**config.mk**
```make
export PLATFORM = asap7
export DESIGN_NAME = reaction_timer_mp
export DESIGN_NICKNAME = d
export VERILOG_FILES = /design/src/rtl/reaction_pkg.sv /design/src/rtl/lfsr14_free.sv /design/src/rtl/reaction_timer_mp.sv
export SDC_FILE = /design/constraint.sdc
export NUM_CORES = 1
export LEC_CHECK = 0
export BUFFER_PORTS_ARGS = -buffer_cell BUFx2_ASAP7_75t_R
export CAP_MARGIN = 20
export CORE_MARGIN = 0.75
export CORE_UTILIZATION = 50
export CORNER = WC
export CTS_BUF_LIST = BUFx8_ASAP7_75t_R
export DETAILED_ROUTE_END_ITERATION = 8
export HOLD_SLACK_MARGIN = 2.0
export PLACE_DENSITY = 0.75
export SETUP_SLACK_MARGIN = 5.0
export SYNTH_ARGS = -nofsm -noshare
export SYNTH_HDL_FRONTEND = slang
export SYNTH_SLANG_ARGS = --single-unit
```
**constraint.sdc**
```tcl
# times in ps, capacitances in fF
create_clock -name CLOCK_50 -period 1520 [get_ports CLOCK_50]
set_input_delay 76 -clock CLOCK_50 [delete_from_list [all_inputs] [get_ports CLOCK_50]]
set_output_delay 76 -clock CLOCK_50 [all_outputs]
set_load 5 [all_outputs]
```
**src/rtl/reaction_pkg.sv**
```systemverilog
// Shared constants for the multi-player reaction timer: FSM encoding,
// the "no valid time" sentinel and the 14-bit LFSR definition.
package reaction_pkg;

    localparam logic [2:0] IDLE   = 3'd0;
    localparam logic [2:0] LIGHTS = 3'd1;
    localparam logic [2:0] HOLD   = 3'd2;
    localparam logic [2:0] TIMING = 3'd3;
    localparam logic [2:0] DONE   = 3'd4;

    localparam int DEF_TIME_W = 14;
    localparam logic [DEF_TIME_W-1:0] SENTINEL = {DEF_TIME_W{1'b1}};

    // Fibonacci taps 14,13,12,2 expressed as bit positions 13,12,11,1.
    localparam int LFSR_W = 14;
    localparam logic [LFSR_W-1:0] LFSR_TAPS = 14'b11_1000_0000_0010;
    localparam logic [LFSR_W-1:0] LFSR_SEED = 14'h0001;

    function automatic logic [LFSR_W-1:0] lfsr_step(input logic [LFSR_W-1:0] s);
        return {s[LFSR_W-2:0], ^(s & LFSR_TAPS)};
    endfunction

endpackage

```
**src/rtl/lfsr14_free.sv**
```systemverilog
// Free-running 14-bit LFSR; advances every clock, seeded to 1 on reset.
module lfsr14_free
    import reaction_pkg::*;
(
    input  logic        CLOCK_50,
    input  logic        RESET_N,
    output logic [13:0] q
);

    always_ff @(posedge CLOCK_50 or negedge RESET_N) begin
        if (!RESET_N) q <= LFSR_SEED;
        else          q <= lfsr_step(q);
    end

endmodule

```
**src/rtl/reaction_timer_mp.sv**
```systemverilog
// N-player reaction timer: start lights, random hold, race timing with
// false-start and timeout handling, winner arbitration and best-time record.
module reaction_timer_mp
    import reaction_pkg::*;
#(
    parameter int          N_PLAYERS     = 2,
    parameter int          CLK_DIV       = 50000,
    parameter int          N_LIGHTS      = 10,
    parameter int          LIGHT_STEP_MS = 500,
    parameter int          MIN_DELAY_MS  = 200,
    parameter logic [13:0] DELAY_MASK    = 14'h0FFF,
    parameter int          MAX_REACT_MS  = 9999,
    parameter int          TIME_W        = 14
) (
    input  logic                          CLOCK_50,
    input  logic                          RESET_N,
    input  logic                          start,
    input  logic [N_PLAYERS-1:0]          react,
    output logic [N_LIGHTS-1:0]           lights,
    output logic                          busy,
    output logic                          result_valid,
    output logic [N_PLAYERS*TIME_W-1:0]   react_time,
    output logic [N_PLAYERS-1:0]          false_start,
    output logic [N_PLAYERS-1:0]          timed_out,
    output logic [2:0]                    winner,
    output logic                          winner_valid,
    output logic [TIME_W-1:0]             best_time
);

    localparam int PW = (CLK_DIV > 1) ? $clog2(CLK_DIV) : 1;
    localparam logic [TIME_W-1:0] SENT_T = {TIME_W{1'b1}};

    logic [PW-1:0]         presc_reg;
    logic                  tick;
    logic                  start_q_reg;
    logic                  accept;
    logic [2:0]            state_reg, state_next;
    logic [N_LIGHTS-1:0]   lights_reg, lights_next;
    logic [TIME_W-1:0]     ms_reg, ms_next, ms_inc;
    logic [TIME_W-1:0]     delay_reg, delay_next;
    logic [TIME_W-1:0]     rt_reg [N_PLAYERS];
    logic [TIME_W-1:0]     rt_next [N_PLAYERS];
    logic [N_PLAYERS-1:0]  fs_reg, fs_next, to_reg, to_next, lat_reg, lat_next;
    logic [2:0]            winner_reg;
    logic                  wv_reg;
    logic [TIME_W-1:0]     best_reg;
    logic [13:0]           lfsr_q;
    logic                  enter_done;
    logic                  win_found;
    logic [2:0]            win_idx;
    logic [TIME_W-1:0]     win_time;

    lfsr14_free u_lfsr (
        .CLOCK_50 (CLOCK_50),
        .RESET_N  (RESET_N),
        .q        (lfsr_q)
    );

    assign tick       = (presc_reg == PW'(CLK_DIV - 1));
    assign accept     = start & ~start_q_reg & ~busy;
    assign ms_inc     = ms_reg + TIME_W'(1);
    assign enter_done = (state_next == DONE) && (state_reg != DONE);

    always_comb begin
        state_next  = state_reg;
        lights_next = lights_reg;
        ms_next     = ms_reg;
        delay_next  = delay_reg;
        rt_next     = rt_reg;
        fs_next     = fs_reg;
        to_next     = to_reg;
        lat_next    = lat_reg;
        case (state_reg)
            IDLE, DONE: begin
                if (accept) begin
                    state_next  = LIGHTS;
                    lights_next = '0;
                    ms_next     = '0;
                    fs_next     = '0;
                    to_next     = '0;
                    lat_next    = '0;
                    for (int p = 0; p < N_PLAYERS; p++) rt_next[p] = '0;
                end
            end
            LIGHTS, HOLD: begin
                fs_next = fs_reg | react;
                for (int p = 0; p < N_PLAYERS; p++)
                    if (react[p]) rt_next[p] = SENT_T;
                if (&fs_next) begin
                    state_next  = DONE;
                    lights_next = '0;
                end else if (tick) begin
                    if (state_reg == LIGHTS) begin
                        if (ms_inc == TIME_W'(LIGHT_STEP_MS)) begin
                            ms_next     = '0;
                            lights_next = (lights_reg << 1) | N_LIGHTS'(1);
                            // The random part is sampled the moment the last light comes on.
                            if (&lights_next) begin
                                state_next = HOLD;
                                delay_next = TIME_W'(MIN_DELAY_MS) + TIME_W'(lfsr_q & DELAY_MASK);
                            end
                        end else begin
                            ms_next = ms_inc;
                        end
                    end else if (delay_reg <= TIME_W'(1)) begin
                        state_next  = TIMING;
                        lights_next = '0;
                        ms_next     = '0;
                    end else begin
                        delay_next = delay_reg - TIME_W'(1);
                    end
                end
            end
            TIMING: begin
                for (int p = 0; p < N_PLAYERS; p++) begin
                    if (react[p] && !lat_reg[p] && !fs_reg[p]) begin
                        lat_next[p] = 1'b1;
                        rt_next[p]  = ms_reg;
                    end
                end
                if (tick) ms_next = ms_inc;
                if (&(lat_next | fs_reg)) begin
                    state_next = DONE;
                end else if (tick && ms_inc == TIME_W'(MAX_REACT_MS)) begin
                    state_next = DONE;
                    for (int p = 0; p < N_PLAYERS; p++) begin
                        if (!lat_next[p] && !fs_reg[p]) begin
                            rt_next[p] = SENT_T;
                            to_next[p] = 1'b1;
                        end
                    end
                end
            end
            default: state_next = IDLE;
        endcase
    end

    // Strict less-than keeps the lowest index on a tie.
    always_comb begin
        win_found = 1'b0;
        win_idx   = '0;
        win_time  = SENT_T;
        for (int p = 0; p < N_PLAYERS; p++) begin
            if (lat_next[p] && rt_next[p] < win_time) begin
                win_found = 1'b1;
                win_idx   = 3'(p);
                win_time  = rt_next[p];
            end
        end
    end

    always_ff @(posedge CLOCK_50 or negedge RESET_N) begin
        if (!RESET_N) begin
            presc_reg   <= '0;
            start_q_reg <= 1'b0;
            state_reg   <= IDLE;
            lights_reg  <= '0;
            ms_reg      <= '0;
            delay_reg   <= '0;
            fs_reg      <= '0;
            to_reg      <= '0;
            lat_reg     <= '0;
            winner_reg  <= '0;
            wv_reg      <= 1'b0;
            best_reg    <= SENT_T;
            for (int p = 0; p < N_PLAYERS; p++) rt_reg[p] <= '0;
        end else begin
            presc_reg   <= tick ? '0 : presc_reg + PW'(1);
            start_q_reg <= start;
            state_reg   <= state_next;
            lights_reg  <= lights_next;
            ms_reg      <= ms_next;
            delay_reg   <= delay_next;
            fs_reg      <= fs_next;
            to_reg      <= to_next;
            lat_reg     <= lat_next;
            rt_reg      <= rt_next;
            if (enter_done) begin
                winner_reg <= win_idx;
                wv_reg     <= win_found;
                if (win_found && win_time < best_reg) best_reg <= win_time;
            end else if (accept) begin
                winner_reg <= '0;
                wv_reg     <= 1'b0;
            end
        end
    end

    generate
        for (genvar gi = 0; gi < N_PLAYERS; gi++) begin : g_pack
            assign react_time[gi*TIME_W +: TIME_W] = rt_reg[gi];
        end
    endgenerate

    assign lights       = lights_reg;
    assign busy         = (state_reg == LIGHTS) || (state_reg == HOLD) || (state_reg == TIMING);
    assign result_valid = (state_reg == DONE);
    assign false_start  = fs_reg;
    assign timed_out    = to_reg;
    assign winner       = winner_reg;
    assign winner_valid = wv_reg;
    assign best_time    = best_reg;

endmodule
```
# After elaboration in Yosys (flattened, before gate mapping)
# Cells that the tools add are included.
dict set report totals {
  in_bits 5
  register_bits 124
}
dict set report op_classes {
  eq_ne 24
  n_reduce_logical 37
  addsub 4
  n_bitwise 7
  order_cmp 4
  mux 62
}
# operator n
set op_table {}
lappend op_table {{two-way mux 14 bit} 19}
lappend op_table {{two-way mux 28 bit} 3}
lappend op_table {{one-hot mux 28 bit (3 select lines)} 1}
lappend op_table {{two-way mux 10 bit} 6}
lappend op_table {{one-hot mux 14 bit (3 select lines)} 1}
lappend op_table {{two-way mux 3 bit} 11}
lappend op_table {{less-than comparator 14 bit} 2}
lappend op_table {{!= test 2 bit, second input constant} 10}
lappend op_table {{one-hot mux 10 bit (2 select lines)} 1}
lappend op_table {{adder 16 x 1 -> 16 bit, second input constant} 1}
lappend op_table {{equality test 16 bit, second input constant} 1}
lappend op_table {{two-way mux 16 bit} 1}
lappend op_table {{AND reduction 5 bit} 3}
lappend op_table {{adder 14 x 1 -> 14 bit, second input constant} 1}
lappend op_table {{equality test 14 bit, second input constant} 1}
lappend op_table {{equality test 14 x 9 -> 1 bit, second input constant} 1}
lappend op_table {{less-or-equal comparator 14 x 1 -> 1 bit, second input constant} 1}
lappend op_table {{less-than comparator 14 bit, second input constant} 1}
lappend op_table {{parity 14 bit} 1}
lappend op_table {{subtractor 14 x 1 -> 14 bit, second input constant} 1}
lappend op_table {{adder 8 x 12 -> 13 bit, first input constant} 1}
lappend op_table {{one-hot mux 2 bit (2 select lines)} 3}
lappend op_table {{AND reduction 6 bit} 2}
lappend op_table {{logical AND 1 bit} 11}
lappend op_table {{other kinds (20)} 54}

# Logic depth before layout (Yosys ltp)
# Gate-level depths: netlist (run 1).
dict set report depth {
  word_depth 20
  depth_mapped 24
}

# Modules after synthesis
# A second synthesis (run 1) with hierarchy kept.
dict set report hier_totals {
  cells_unflattened 888
  area_unflattened_um2 117.996
}
# module n_inst seq_area_each_um2 cells_per_inst area_per_inst_um2
set by_module_without_submodules {}
lappend by_module_without_submodules {reaction_timer_mp 1 40.941 856 111.508}
lappend by_module_without_submodules {lfsr14_free 1 5.307 32 6.488}

# Least setup slack after synthesis (run 1)
# OpenSTA, ideal clock, no wires.
dict set report synth_timing {
  kind {register to register}
  startpoint {reg presc_reg[0]}
  endpoint {reg best_reg[12], in the netlist best_time[12]}
  arrival_ps 1127.3
  setup_time_ps 34.6
  synth_period_minus_slack_ps 1161.9
  t_required_ps 1485.4
  stages_incl_launch_ff 22
  slack_ps 358.1
  cell_sequence {DFFASRHQNx1 OR4x1 OR4x1 NOR3x1 AND5x2 AOI21x1 AND2x4 INVx3 AND4x1 AOI21x1 OA211x2 OA211x2 OAI21x1 BUFx6f AOI211x1 OR4x1 OR4x1 OA211x2 BUFx6f BUFx12f NOR2x1 AO211x2}
}
# element line
set synth_lines {}
lappend synth_lines {{start: declaration} reaction_timer_mp.sv:33} ;# logic [PW-1:0] presc_reg;
lappend synth_lines {{start signal: assignment} reaction_timer_mp.sv:168} ;# presc_reg <= tick ? '0 : presc_reg + PW'(1);
lappend synth_lines {{end signal: assignment} reaction_timer_mp.sv:181} ;# if (win_found && win_time < best_reg) best_reg <= win_time;
lappend synth_lines {{end: declaration} reaction_timer_mp.sv:46} ;# logic [TIME_W-1:0] best_reg;

==> impl_metrics.py, run 1 <==
metrics = {
    "outcome": {
        "status": "finished clean",
    },
    "worst_setup_path": {
        "regToRegSetupSlack_ps": 115,
        "r2r-start": "ms_reg[0]",
        "crit_end": "best_time[5]",
        "cpMostUsedCell": "OA211x2",
        "arrival_ps": 1465,
        "critPathLaunch": "ms_reg[0]",
        "crit_type": "flip-flop to flip-flop",
        "crit_slowest_cell": "DFFASRHQNx1",
        "path_cells": "OR5x1 -> OR3x1 -> XOR2x2 -> OR5x1 -> AO21x1 -> AND2x2 -> INVx2 -> AND4x1 -> OA31x2 -> OA211x2 -> OA211x2 -> OAI21x1 -> BUFx2 -> OA211x2 -> OR2x2 -> OR4x1 -> AO211x2 -> OAI21x1 -> AO211x2",
        "ff2ff_path_depth": 19,
        "rr_endpoint": "best_time[5]",
        "cpPeakStageDelay_ps": 136,
        "critPathRequiredTime_ps": 1580,
        "startpoint_type": "flip-flop",
        "cp-end-kind": "flip-flop",
        "path_max_fanout": 15,
    },
    "power": {
        "peakVddDrop_v": 0.0006802,
        "power.leakage_nw": 1555,
        "power_density_nw_per_um2": 1819,
        "internal-power_w": 0.0001502,
        "p_seq_share_pct": 30.1,
        "p_clk_share_pct": 27.1,
        "combPwrFrac_pct": 42.8,
        "p_sw_w": 0.0001031,
        "switching_share_pct": 40.47,
    },
    "clock_network": {
        "ctsResizeCount": 0,
        "clkSinkCount": 122,
        "root_buffer": "BUFx8",
        "cts_tree": "done",
        "cts_inserted_buffers": 17,
        "clk_pin_slew_ps": 23,
        "cts_buffer_depth": 2,
        "htree_levels": 4,
        "clock_latency_ps": 92,
    },
    "yosys": {
        "synth_adder_area_share_pct": 0.4159,
        "synth_xor_area_share_pct": 3.316,
        "synthFlopType": "DFFASRHQNx1",
        "synth-simple-area-share_pct": 24.83,
        "ys_seq_elements": 122,
        "synthesis.area_um2": 126.2,
        "ys_seq_area_share_pct": 36.65,
        "ys_top_cells_by_count": "122 x DFFASRHQNx1, 105 x AO21x1, 102 x INVx1, 67 x AND2x2, 58 x NAND2x1",
        "ys_async_sr_fraction_pct": 100.0,
        "yosys.area.top_type": "DFFASRHQNx1",
        "synth.most_common_cell": "DFFASRHQNx1",
        "yosysUniqueCellTypes": 45,
        "synth-compound-area-share_pct": 26.93,
        "avgSynthCellArea_um2": 0.1326,
        "synth_area_leaders": "DFFASRHQNx1 37%, AO21x1 7.3%, AND2x2 4.6%, NAND2x1 4.0%, AND3x1 3.8%",
        "syn_inst": 952,
        "yosysWarnings": 1,
        "synth.top_cell.area_share_pct": 36.65,
        "synth_comb_area_leader": "compound AO/OA/AOI/OAI gates",
    },
    "die": {
        "fp.dieW_um": 17.39,
        "fp.dieArea_um2": 302.3,
        "row_count": 58,
        "die_y_um": 17.39,
        "num_io_pins": 67,
        "core_area_um2": 248.6,
        "initial_core_util_pct": 50.76,
    },
    "global_routing": {
        "overflow": 0,
        "grt_pass1_wl_um": 4423,
        "grt_max_degree": 55,
        "gr-usage-all-layers_pct": 11.34,
        "grt_pass1_vias": 8507,
    },
    "final_layout": {
        "drive_above_1_share_pct": 29.96,
        "largest_reg_flops": 28,
        "syn_to_final_growth_pct": 11.00,
        "n_antenna_cell": 0,
        "num-nets-final": 1117,
        "num-fill-cells": 1339,
    },
    "routing": {
        "wl_um": 2794,
        "drt_pass1_iterations": 4,
        "via_count": 9694,
        "drcViolationCount": 0,
        "viasPerCell": 7.811,
        "final_antenna_net_count": 0,
        "drtIter0Drc": 326,
        "wl_per_cell_um": 2.251,
    },
    "hold_path": {
        "min_path_type": "primary input to asynchronous set/reset pin",
    },
    "place": {
        "place_ws_ps": 133.4,
        "numPortBuffers": 64,
        "dp_hpwl_um": 2053,
        "gp_congestion": 0.6072,
    },
    "timing": {
        "slew_viol_final": 0,
        "setup_ws_ps": 115.5,
        "max_freq_ghz": 0.7120,
        "setup_violations": 0,
        "fin_crit_sh_pct": 92.40,
        "hold_viol": 0,
        "layout_min_cycle_time_ps": 1405,
        "fin_skew_ps": 7.744,
        "worstMarginPinSlew_ps": 223.1,
        "hold_ws_ps": 3.841,
        "rsz0062_at_grt": "no",
        "tns_ps": 0,
        "slew-limit-headroom_pct": 30.28,
    },
    "flow_run": {
        "max-cap-violations": 0,
    },
}
power by group through the flow:
stage / Clock, W / Sequential [W] / Combinational (W)
6_report: 0.0000691 / 0.0000767 / 0.000109
5_1_grt: 0.0000724 / 0.0000774 / 0.000113
4_1_cts: 0.0000696 / 0.0000766 / 0.000108
3_5_place_dp: 0 / 0.0000777 / 0.000108
3_3_place_gp: 0 / 0.0000777 / 0.000107
2_1_floorplan: 0 / 0.0000740 / 0.0000929
through the flow:
stage | std cells | utilization (%) | area, um^2 | power (W)
3_5_place_dp | 1208 | 54.50 | 135.5 | 0.0001857
2_1_floorplan | 1074 | - | 131.5 | 0.0001669
6_report | 1241 | 56.35 | 140.1 | 0.0002549
3_3_place_gp | 1208 | 54.50 | 135.5 | 0.0001850
4_1_cts | 1241 | 56.35 | 140.1 | 0.0002546
5_1_grt | 1241 | 56.35 | 140.1 | 0.0002633
cells by family (layout without fill, tap and decap cells):
kind of cell | Yosys count | in the layout
adder cells (fa/ha/maj) | 4 | 4
AO/OA/AOI/OAI | 295 | 295
other | 2 | 124
AND/OR/NAND/NOR | 337 | 337
XOR/XNOR | 26 | 26
buffers and inverters | 166 | 217
flip-flops | 122 | 122
layout make-up:
cell class	instances	area, um^2	share of cell area, %
clock buffer	21	3.674	2.623
clock inverter	11	0.8311	0.5933
inverter	112	5.118	3.653
multi-input combinational	662	70.03	49.99
sequential	122	46.25	33.01
tap	116	3.383	2.415
tie	124	5.424	3.872
timing repair buffer	73	5.380	3.841
what timing repair did:
action	CTS	global route
hold endpoints to repair	1	0
hold buffers	1	0
setup buffers	0	0
per-layer routing:
layer / GRT usage (%) / up-vias / wire length, um
M6: 0 / 0 / 0
M4: 2.707 / 79 / 317
M3: 22.33 / 771 / 1393
M1: - / 3524 / -
M2: 28.08 / 5320 / 1015
M7: 0 / - / 0
M5: 2.470 / 0 / 67
how the worst min path moves through the flow:
| stage | from | to | slack [ps] | cells past startpoint |
|---|---|---|---|---|
| 2_1_floorplan | RESET_N | best_time[0] | 33 | 0 |
| 3_3_place_gp | u_lfsr.q[2] | u_lfsr.q[3] | 72 | 1 |
| 3_5_place_dp | u_lfsr.q[2] | u_lfsr.q[3] | 72 | 1 |
| 4_1_cts | RESET_N | u_lfsr.q[9] | 11 | 1 |
| 5_1_grt | RESET_N | u_lfsr.q[8] | 6 | 1 |
| 6_report | RESET_N | u_lfsr.q[8] | 4 | 1 |
cells in the final DEF, fill, tap and decap left out, types with 7 or more instances in the layout:
master and n:
OAI22x1 10, OR4x1 16, INVx3 7, AND4x1 20, INVx2 9, OAI21x1 33, DFFASRHQNx1 122, BUFx8 21
XOR2x2 10, AOI21x1 22, BUFx2 71, OR3x1 48, AND2x2 67, OA22x2 12, OA21x2 43, TIEHIx1 122
AO32x1 7, NAND2x1 58, INVx1 102, OR2x2 18, OA211x2 31, AND5x1 8, XNOR2x2 15, AO211x2 15
AND3x1 55, AO21x1 105, NOR2x1 30
worst max-delay path, delay by kind of cell, from the launching register on:
family,cells,cell delay [ps]
compound gates,9,578
xor+xnor,1,51
buf+inv,2,98
flops,1,136
simple gates,7,499
No activity file was read; power rests on OpenSTA's default activity.
==> run 2: changes to the inputs <==
Settings changed: CELL_PAD_IN_SITES_DETAIL_PLACEMENT set to 1, CELL_PAD_IN_SITES_GLOBAL_PLACEMENT set to 2, CORE_UTILIZATION 50 to 42, PLACE_DENSITY 0.75 to 0.89, SLEW_MARGIN set to 10.
==> impl_metrics.py, run 2 (synthesis gave the netlist of run 1 again) <==
metrics = {
    "clock_network": {
        "clkSinkCount": 122,
        "clock_latency_ps": 92,
        "cts_inserted_buffers": 17,
        "cts_buffer_depth": 2,
        "clk_pin_slew_ps": 25,
        "htree_levels": 4,
        "root_buffer": "BUFx8",
        "cts_tree": "done",
        "post-cts-setup-buffers": 0,
        "ctsResizeCount": 0,
    },
    "routing": {
        "drcViolationCount": 0,
        "drtIter0Drc": 234,
        "wl_per_cell_um": 2.490,
        "viasPerCell": 7.720,
        "route.m3.wl_um": 1497,
        "final_antenna_net_count": 0,
        "wl_um": 3120,
        "drt_pass1_iterations": 4,
        "via_count": 9673,
        "wl_m4_um": 269,
        "wl_m2_um": 1291,
    },
    "die": {
        "fp.dieArea_um2": 354.7,
        "row_count": 63,
        "core_area_um2": 293.9,
        "num_io_pins": 67,
        "fp.dieW_um": 18.83,
        "initial_core_util_pct": 42.94,
        "die_y_um": 18.83,
    },
    "worst_setup_path": {
        "critPathRequiredTime_ps": 1582,
        "path_max_fanout": 16,
        "ff2ff_path_depth": 18,
        "cp-end-kind": "flip-flop",
        "startpoint_type": "flip-flop",
        "arrival_ps": 1461,
        "crit_type": "flip-flop to flip-flop",
    },
    "place": {
        "dp_hpwl_um": 2303,
        "place_ws_ps": 130.4,
        "gp_congestion": 0.5814,
        "numPortBuffers": 64,
    },
    "hold_path": {
        "min_path_type": "primary input to asynchronous set/reset pin",
    },
    "final_layout": {
        "syn_to_final_growth_pct": 11.40,
        "num-nets-final": 1119,
        "n_antenna_cell": 0,
        "largest_reg_flops": 28,
        "final_cell_mix": "122 x DFFASRHQNx1, 122 x TIEHIx1, 105 x AO21x1",
        "post-route-util_pct": 47.83,
        "drive_above_1_share_pct": 29.99,
    },
    "timing": {
        "hold_ws_ps": 2.185,
        "fin_crit_sh_pct": 92.09,
        "hold_viol": 0,
        "rsz0062_at_grt": "no",
        "fin_skew_ps": 6.719,
        "slew-limit-headroom_pct": 34.17,
        "worstMarginPinSlew_ps": 210.6,
        "layout_min_cycle_time_ps": 1400,
        "tns_ps": 0,
        "setup_violations": 0,
        "slew_viol_final": 0,
        "setup_ws_ps": 120.2,
        "max_freq_ghz": 0.7144,
    },
    "power": {
        "peakVddDrop_v": 0.0006960,
        "power_density_nw_per_um2": 1812,
        "power.leakage_nw": 1556,
        "power_w": 0.0002547,
    },
    "flow_run": {
        "max-cap-violations": 0,
    },
    "global_routing": {
        "overflow": 0,
        "use_m2_pct": 27.27,
        "grt_pass1_vias": 8909,
        "gr-usage-all-layers_pct": 10.63,
        "top_usage_layer": "M2",
        "grt_max_degree": 71,
        "use_m4_pct": 1.906,
        "gr-usage-m3_pct": 20.52,
        "grt_pass1_wl_um": 4836,
    },
    "outcome": {
        "status": "finished clean",
    },
}
run 2: cell types whose count changed in the layout (fill, tap and decap cells not counted):
cell	previous run	this run
CKINVDCx5p33	0	1
INVx3	7	5
BUFx3	1	0
BUFx8	21	18
BUFx2	71	73
BUFx5	1	2
INVx4	4	3
INVx6	0	2
INVx5	1	3
INVx1	102	103
run 2: worst max-delay path, cell delays in order, from the launching register on:
cell and delay, ps:
DFFASRHQNx1 119, OR4x1 85, OR4x1 74, OR3x1 69
OR5x1 103, AO21x1 46, AND2x2 40, INVx3 19
AND4x1 63, AOI21x1 65, OA211x2 68, OA211x2 61
OAI21x1 85, NAND2x1 98, OA21x2 53, OR4x1 60
AO211x2 61, OAI21x1 104, AO211x2 83
run 2: worst paths after layout:
| path | to | startpoint | slack [ps] |
|---|---|---|---|
| worst min-delay path | u_lfsr.q[6] | RESET_N | 2 |
| worst max register to register | best_time[8] | presc_reg[0] | 120 |
| worst max-delay path | best_time[8] | presc_reg[0] | 120 |
| min in group CLOCK_50 | start_q_reg | start | 17 |
| max in group asynchronous | ms_reg[2] | RESET_N | 1308 |
| worst min register to register | u_lfsr.q[3] | u_lfsr.q[2] | 70 |
run 2: layout make-up:
type / count / area (um^2)
flip-flops and latches: 122 / 46.25
clock inverters: 14 / 1.400
well taps: 126 / 3.674
inverters: 112 / 5.118
tie cells: 124 / 5.424
repair buffers: 75 / 5.555
fillers: 1974 / 153.3
multi-input cells: 662 / 70.03
clock buffers: 18 / 3.149
run 2: routing by layer:
metal	part of all wire [%]	vias to the layer above
M1	-	3528
M2	41	5545
M3	48	532
M4	8.6	68
M5	2.0	0
M6	0	0
M7	0	-
run 2: stage by stage:
| step | cells | instance area, um^2 |
|---|---|---|
| global route | 1253 | 140.6 |
| CTS | 1253 | 140.6 |
| floorplan | 1074 | 131.5 |
| detailed placement | 1220 | 136.0 |
| finish | 1253 | 140.6 |
| global placement | 1220 | 136.0 |
run 2: power by group:
group,switching [W],internal [W]
clock network,0.0000327,0.0000348
logic,0.0000628,0.0000464
registers,0.0000112,0.0000652
total,0.000107,0.000146
run 2: what timing repair did:
| action | CTS | global route |
|---|---|---|
| hold buffers | 1 | 0 |
| hold endpoints to repair | 1 | 0 |
| endpoints found under the setup margin | 0 | 0 |
==> run 3: changes to the inputs <==
Settings changed: CORE_UTILIZATION 42 to 30, PLACE_DENSITY 0.89 to 0.69.
==> impl_metrics.py, run 3 (synthesis gave the netlist of run 1 again) <==
metrics = {
    "die": {
        "fp.dieArea_um2": 484.4,
        "num_io_pins": 67,
        "fp.dieW_um": 22.01,
        "initial_core_util_pct": 30.45,
        "die_y_um": 22.01,
        "core_area_um2": 414.4,
        "row_count": 75,
    },
    "worst_setup_path": {
        "cp-end-kind": "flip-flop",
        "path_cells": "OR4x1 -> OR4x1 -> OR3x1 -> OR5x1 -> BUFx2 -> AO21x1 -> NAND2x1 -> AO32x1 -> NOR2x1 -> OA211x2 -> OA211x2 -> OAI21x1 -> NAND2x1 -> OA21x2 -> OR4x1 -> AO211x2 -> OAI21x1 -> AO211x2",
        "rr_endpoint": "best_time[5]",
        "critPathRequiredTime_ps": 1584,
        "r2r-start": "presc_reg[0]",
        "path_delay_family": "compound AO/OA/AOI/OAI gates",
        "startpoint_type": "flip-flop",
        "regToRegSetupSlack_ps": 124,
        "crit_slowest_cell": "DFFASRHQNx1",
        "arrival_ps": 1460,
        "path_max_fanout": 16,
        "critPathLaunch": "presc_reg[0]",
        "cpPeakStageDelay_ps": 117,
        "cpMostUsedCell": "OR4x1",
        "crit_type": "flip-flop to flip-flop",
        "ff2ff_path_depth": 18,
        "cp.buffers_inverters": 1,
    },
    "global_routing": {
        "overflow": 0,
        "grt_pass1_vias": 8707,
        "grt_pass1_wl_um": 5059,
        "grt_max_degree": 69,
        "gr-usage-all-layers_pct": 8.524,
    },
    "flow_run": {
        "max-cap-violations": 0,
    },
    "final_layout": {
        "largest_reg_flops": 28,
        "num-nets-final": 1123,
        "syn_to_final_growth_pct": 12.20,
        "final_cell_mix": "122 x DFFASRHQNx1, 122 x TIEHIx1, 105 x AO21x1",
        "fin_cells": 1280,
        "drive_above_1_share_pct": 30.18,
        "n_antenna_cell": 0,
    },
    "timing": {
        "setup_violations": 0,
        "rsz0062_at_grt": "no",
        "hold_viol": 0,
        "fin_crit_sh_pct": 91.82,
        "slew-limit-headroom_pct": 32.47,
        "slew_viol_final": 0,
        "tns_ps": 0,
        "fin_skew_ps": 7.505,
        "layout_min_cycle_time_ps": 1396,
        "max_freq_ghz": 0.7165,
        "worstMarginPinSlew_ps": 216.1,
    },
    "hold_path": {
        "min_path_type": "primary input to asynchronous set/reset pin",
    },
    "routing": {
        "drt_pass1_iterations": 4,
        "drtIter0Drc": 260,
        "final_antenna_net_count": 0,
        "wl_um": 3377,
        "wl_per_cell_um": 2.638,
        "via_count": 9719,
        "drcViolationCount": 0,
        "viasPerCell": 7.593,
    },
    "clock_network": {
        "cts_hold_buf": 1,
        "post-cts-setup-buffers": 0,
        "clock_latency_ps": 95,
        "cts_buffer_depth": 2,
        "clkSinkCount": 122,
        "htree_levels": 4,
        "clk_pin_slew_ps": 22,
        "ctsResizeCount": 0,
        "cts_tree": "done",
        "root_buffer": "BUFx8",
        "cts_inserted_buffers": 17,
    },
    "place": {
        "dp_hpwl_um": 2507,
        "numPortBuffers": 64,
        "gp_congestion": 0.5800,
        "place_inst": 1246,
    },
    "power": {
        "peakVddDrop_v": 0.0004741,
        "power_density_nw_per_um2": 1829,
        "power.leakage_nw": 1567,
    },
    "outcome": {
        "status": "finished clean",
    },
}
## run 3: changes by cell type in the layout (fill, tap and decap cells not counted)
| cell | previous run | this run |
|---|---|---|
| BUFx2 | 73 | 77 |
| BUFx5 | 2 | 1 |
| BUFx6f | 0 | 1 |
| BUFx8 | 18 | 23 |
| CKINVDCx5p33 | 1 | 0 |
| INVx3 | 5 | 7 |
| INVx4 | 3 | 1 |
| INVx5 | 3 | 0 |
| INVx6 | 2 | 0 |
## run 3: area by class of cell
class / count / area [um^2]
Tie cell: 124 / 5.424
Timing Repair Buffer: 79 / 5.876
Sequential cell: 122 / 46.25
Fill cell: 2444 / 272.8
Clock inverter: 8 / 0.5103
Clock buffer: 23 / 4.024
Inverter: 112 / 5.118
Tap cell: 150 / 4.374
Multi-Input combinational cell: 662 / 70.03
## run 3: how the worst max path moves through the flow
| stage | end | slack, ps | depth (start not counted) |
|---|---|---|---|
| finish | best_time[5] | 124 | 18 |
| global route | best_time[5] | 76 | 18 |
| CTS | best_time[9] | 119 | 18 |
| detailed placement | best_time[9] | 128 | 18 |
| global placement | best_time[13] | 147 | 18 |
| floorplan | best_time[12] | 358 | 21 |
## run 3: stage by stage
step | power (W) | hold WS, ps | util [%] | setup WS (ps) | instance area (um^2)
2_1_floorplan | 0.0001669 | 33.16 | - | 358.1 | 131.5
3_3_place_gp | 0.0001898 | 70.84 | 33.02 | 146.6 | 136.8
3_5_place_dp | 0.0001896 | 71.74 | 33.02 | 128.2 | 136.8
4_1_cts | 0.0002612 | 5.132 | 34.13 | 118.8 | 141.5
5_1_grt | 0.0002696 | 25.49 | 34.17 | 76.38 | 141.6
6_report | 0.0002590 | 28.63 | 34.17 | 124.3 | 141.6
## run 3: power breakdown
part | total (W) | internal, W | switching [W] | leakage (nW)
registers | 0.0000771 | 0.0000653 | 0.0000116 | 265
logic | 0.000111 | 0.0000465 | 0.0000636 | 1220
clock network | 0.0000705 | 0.0000410 | 0.0000294 | 82.6
## run 3: routing by layer
| layer | up-vias | GRT usage, % | routed length, um |
|---|---|---|---|
| M1 | 3535 | - | - |
| M2 | 5701 | 20.57 | 1462 |
| M3 | 394 | 16.54 | 1631 |
| M4 | 89 | 2.400 | 195 |
| M5 | 0 | 2.240 | 88 |
| M6 | 0 | 0 | 0 |
| M7 | - | 0 | 0 |
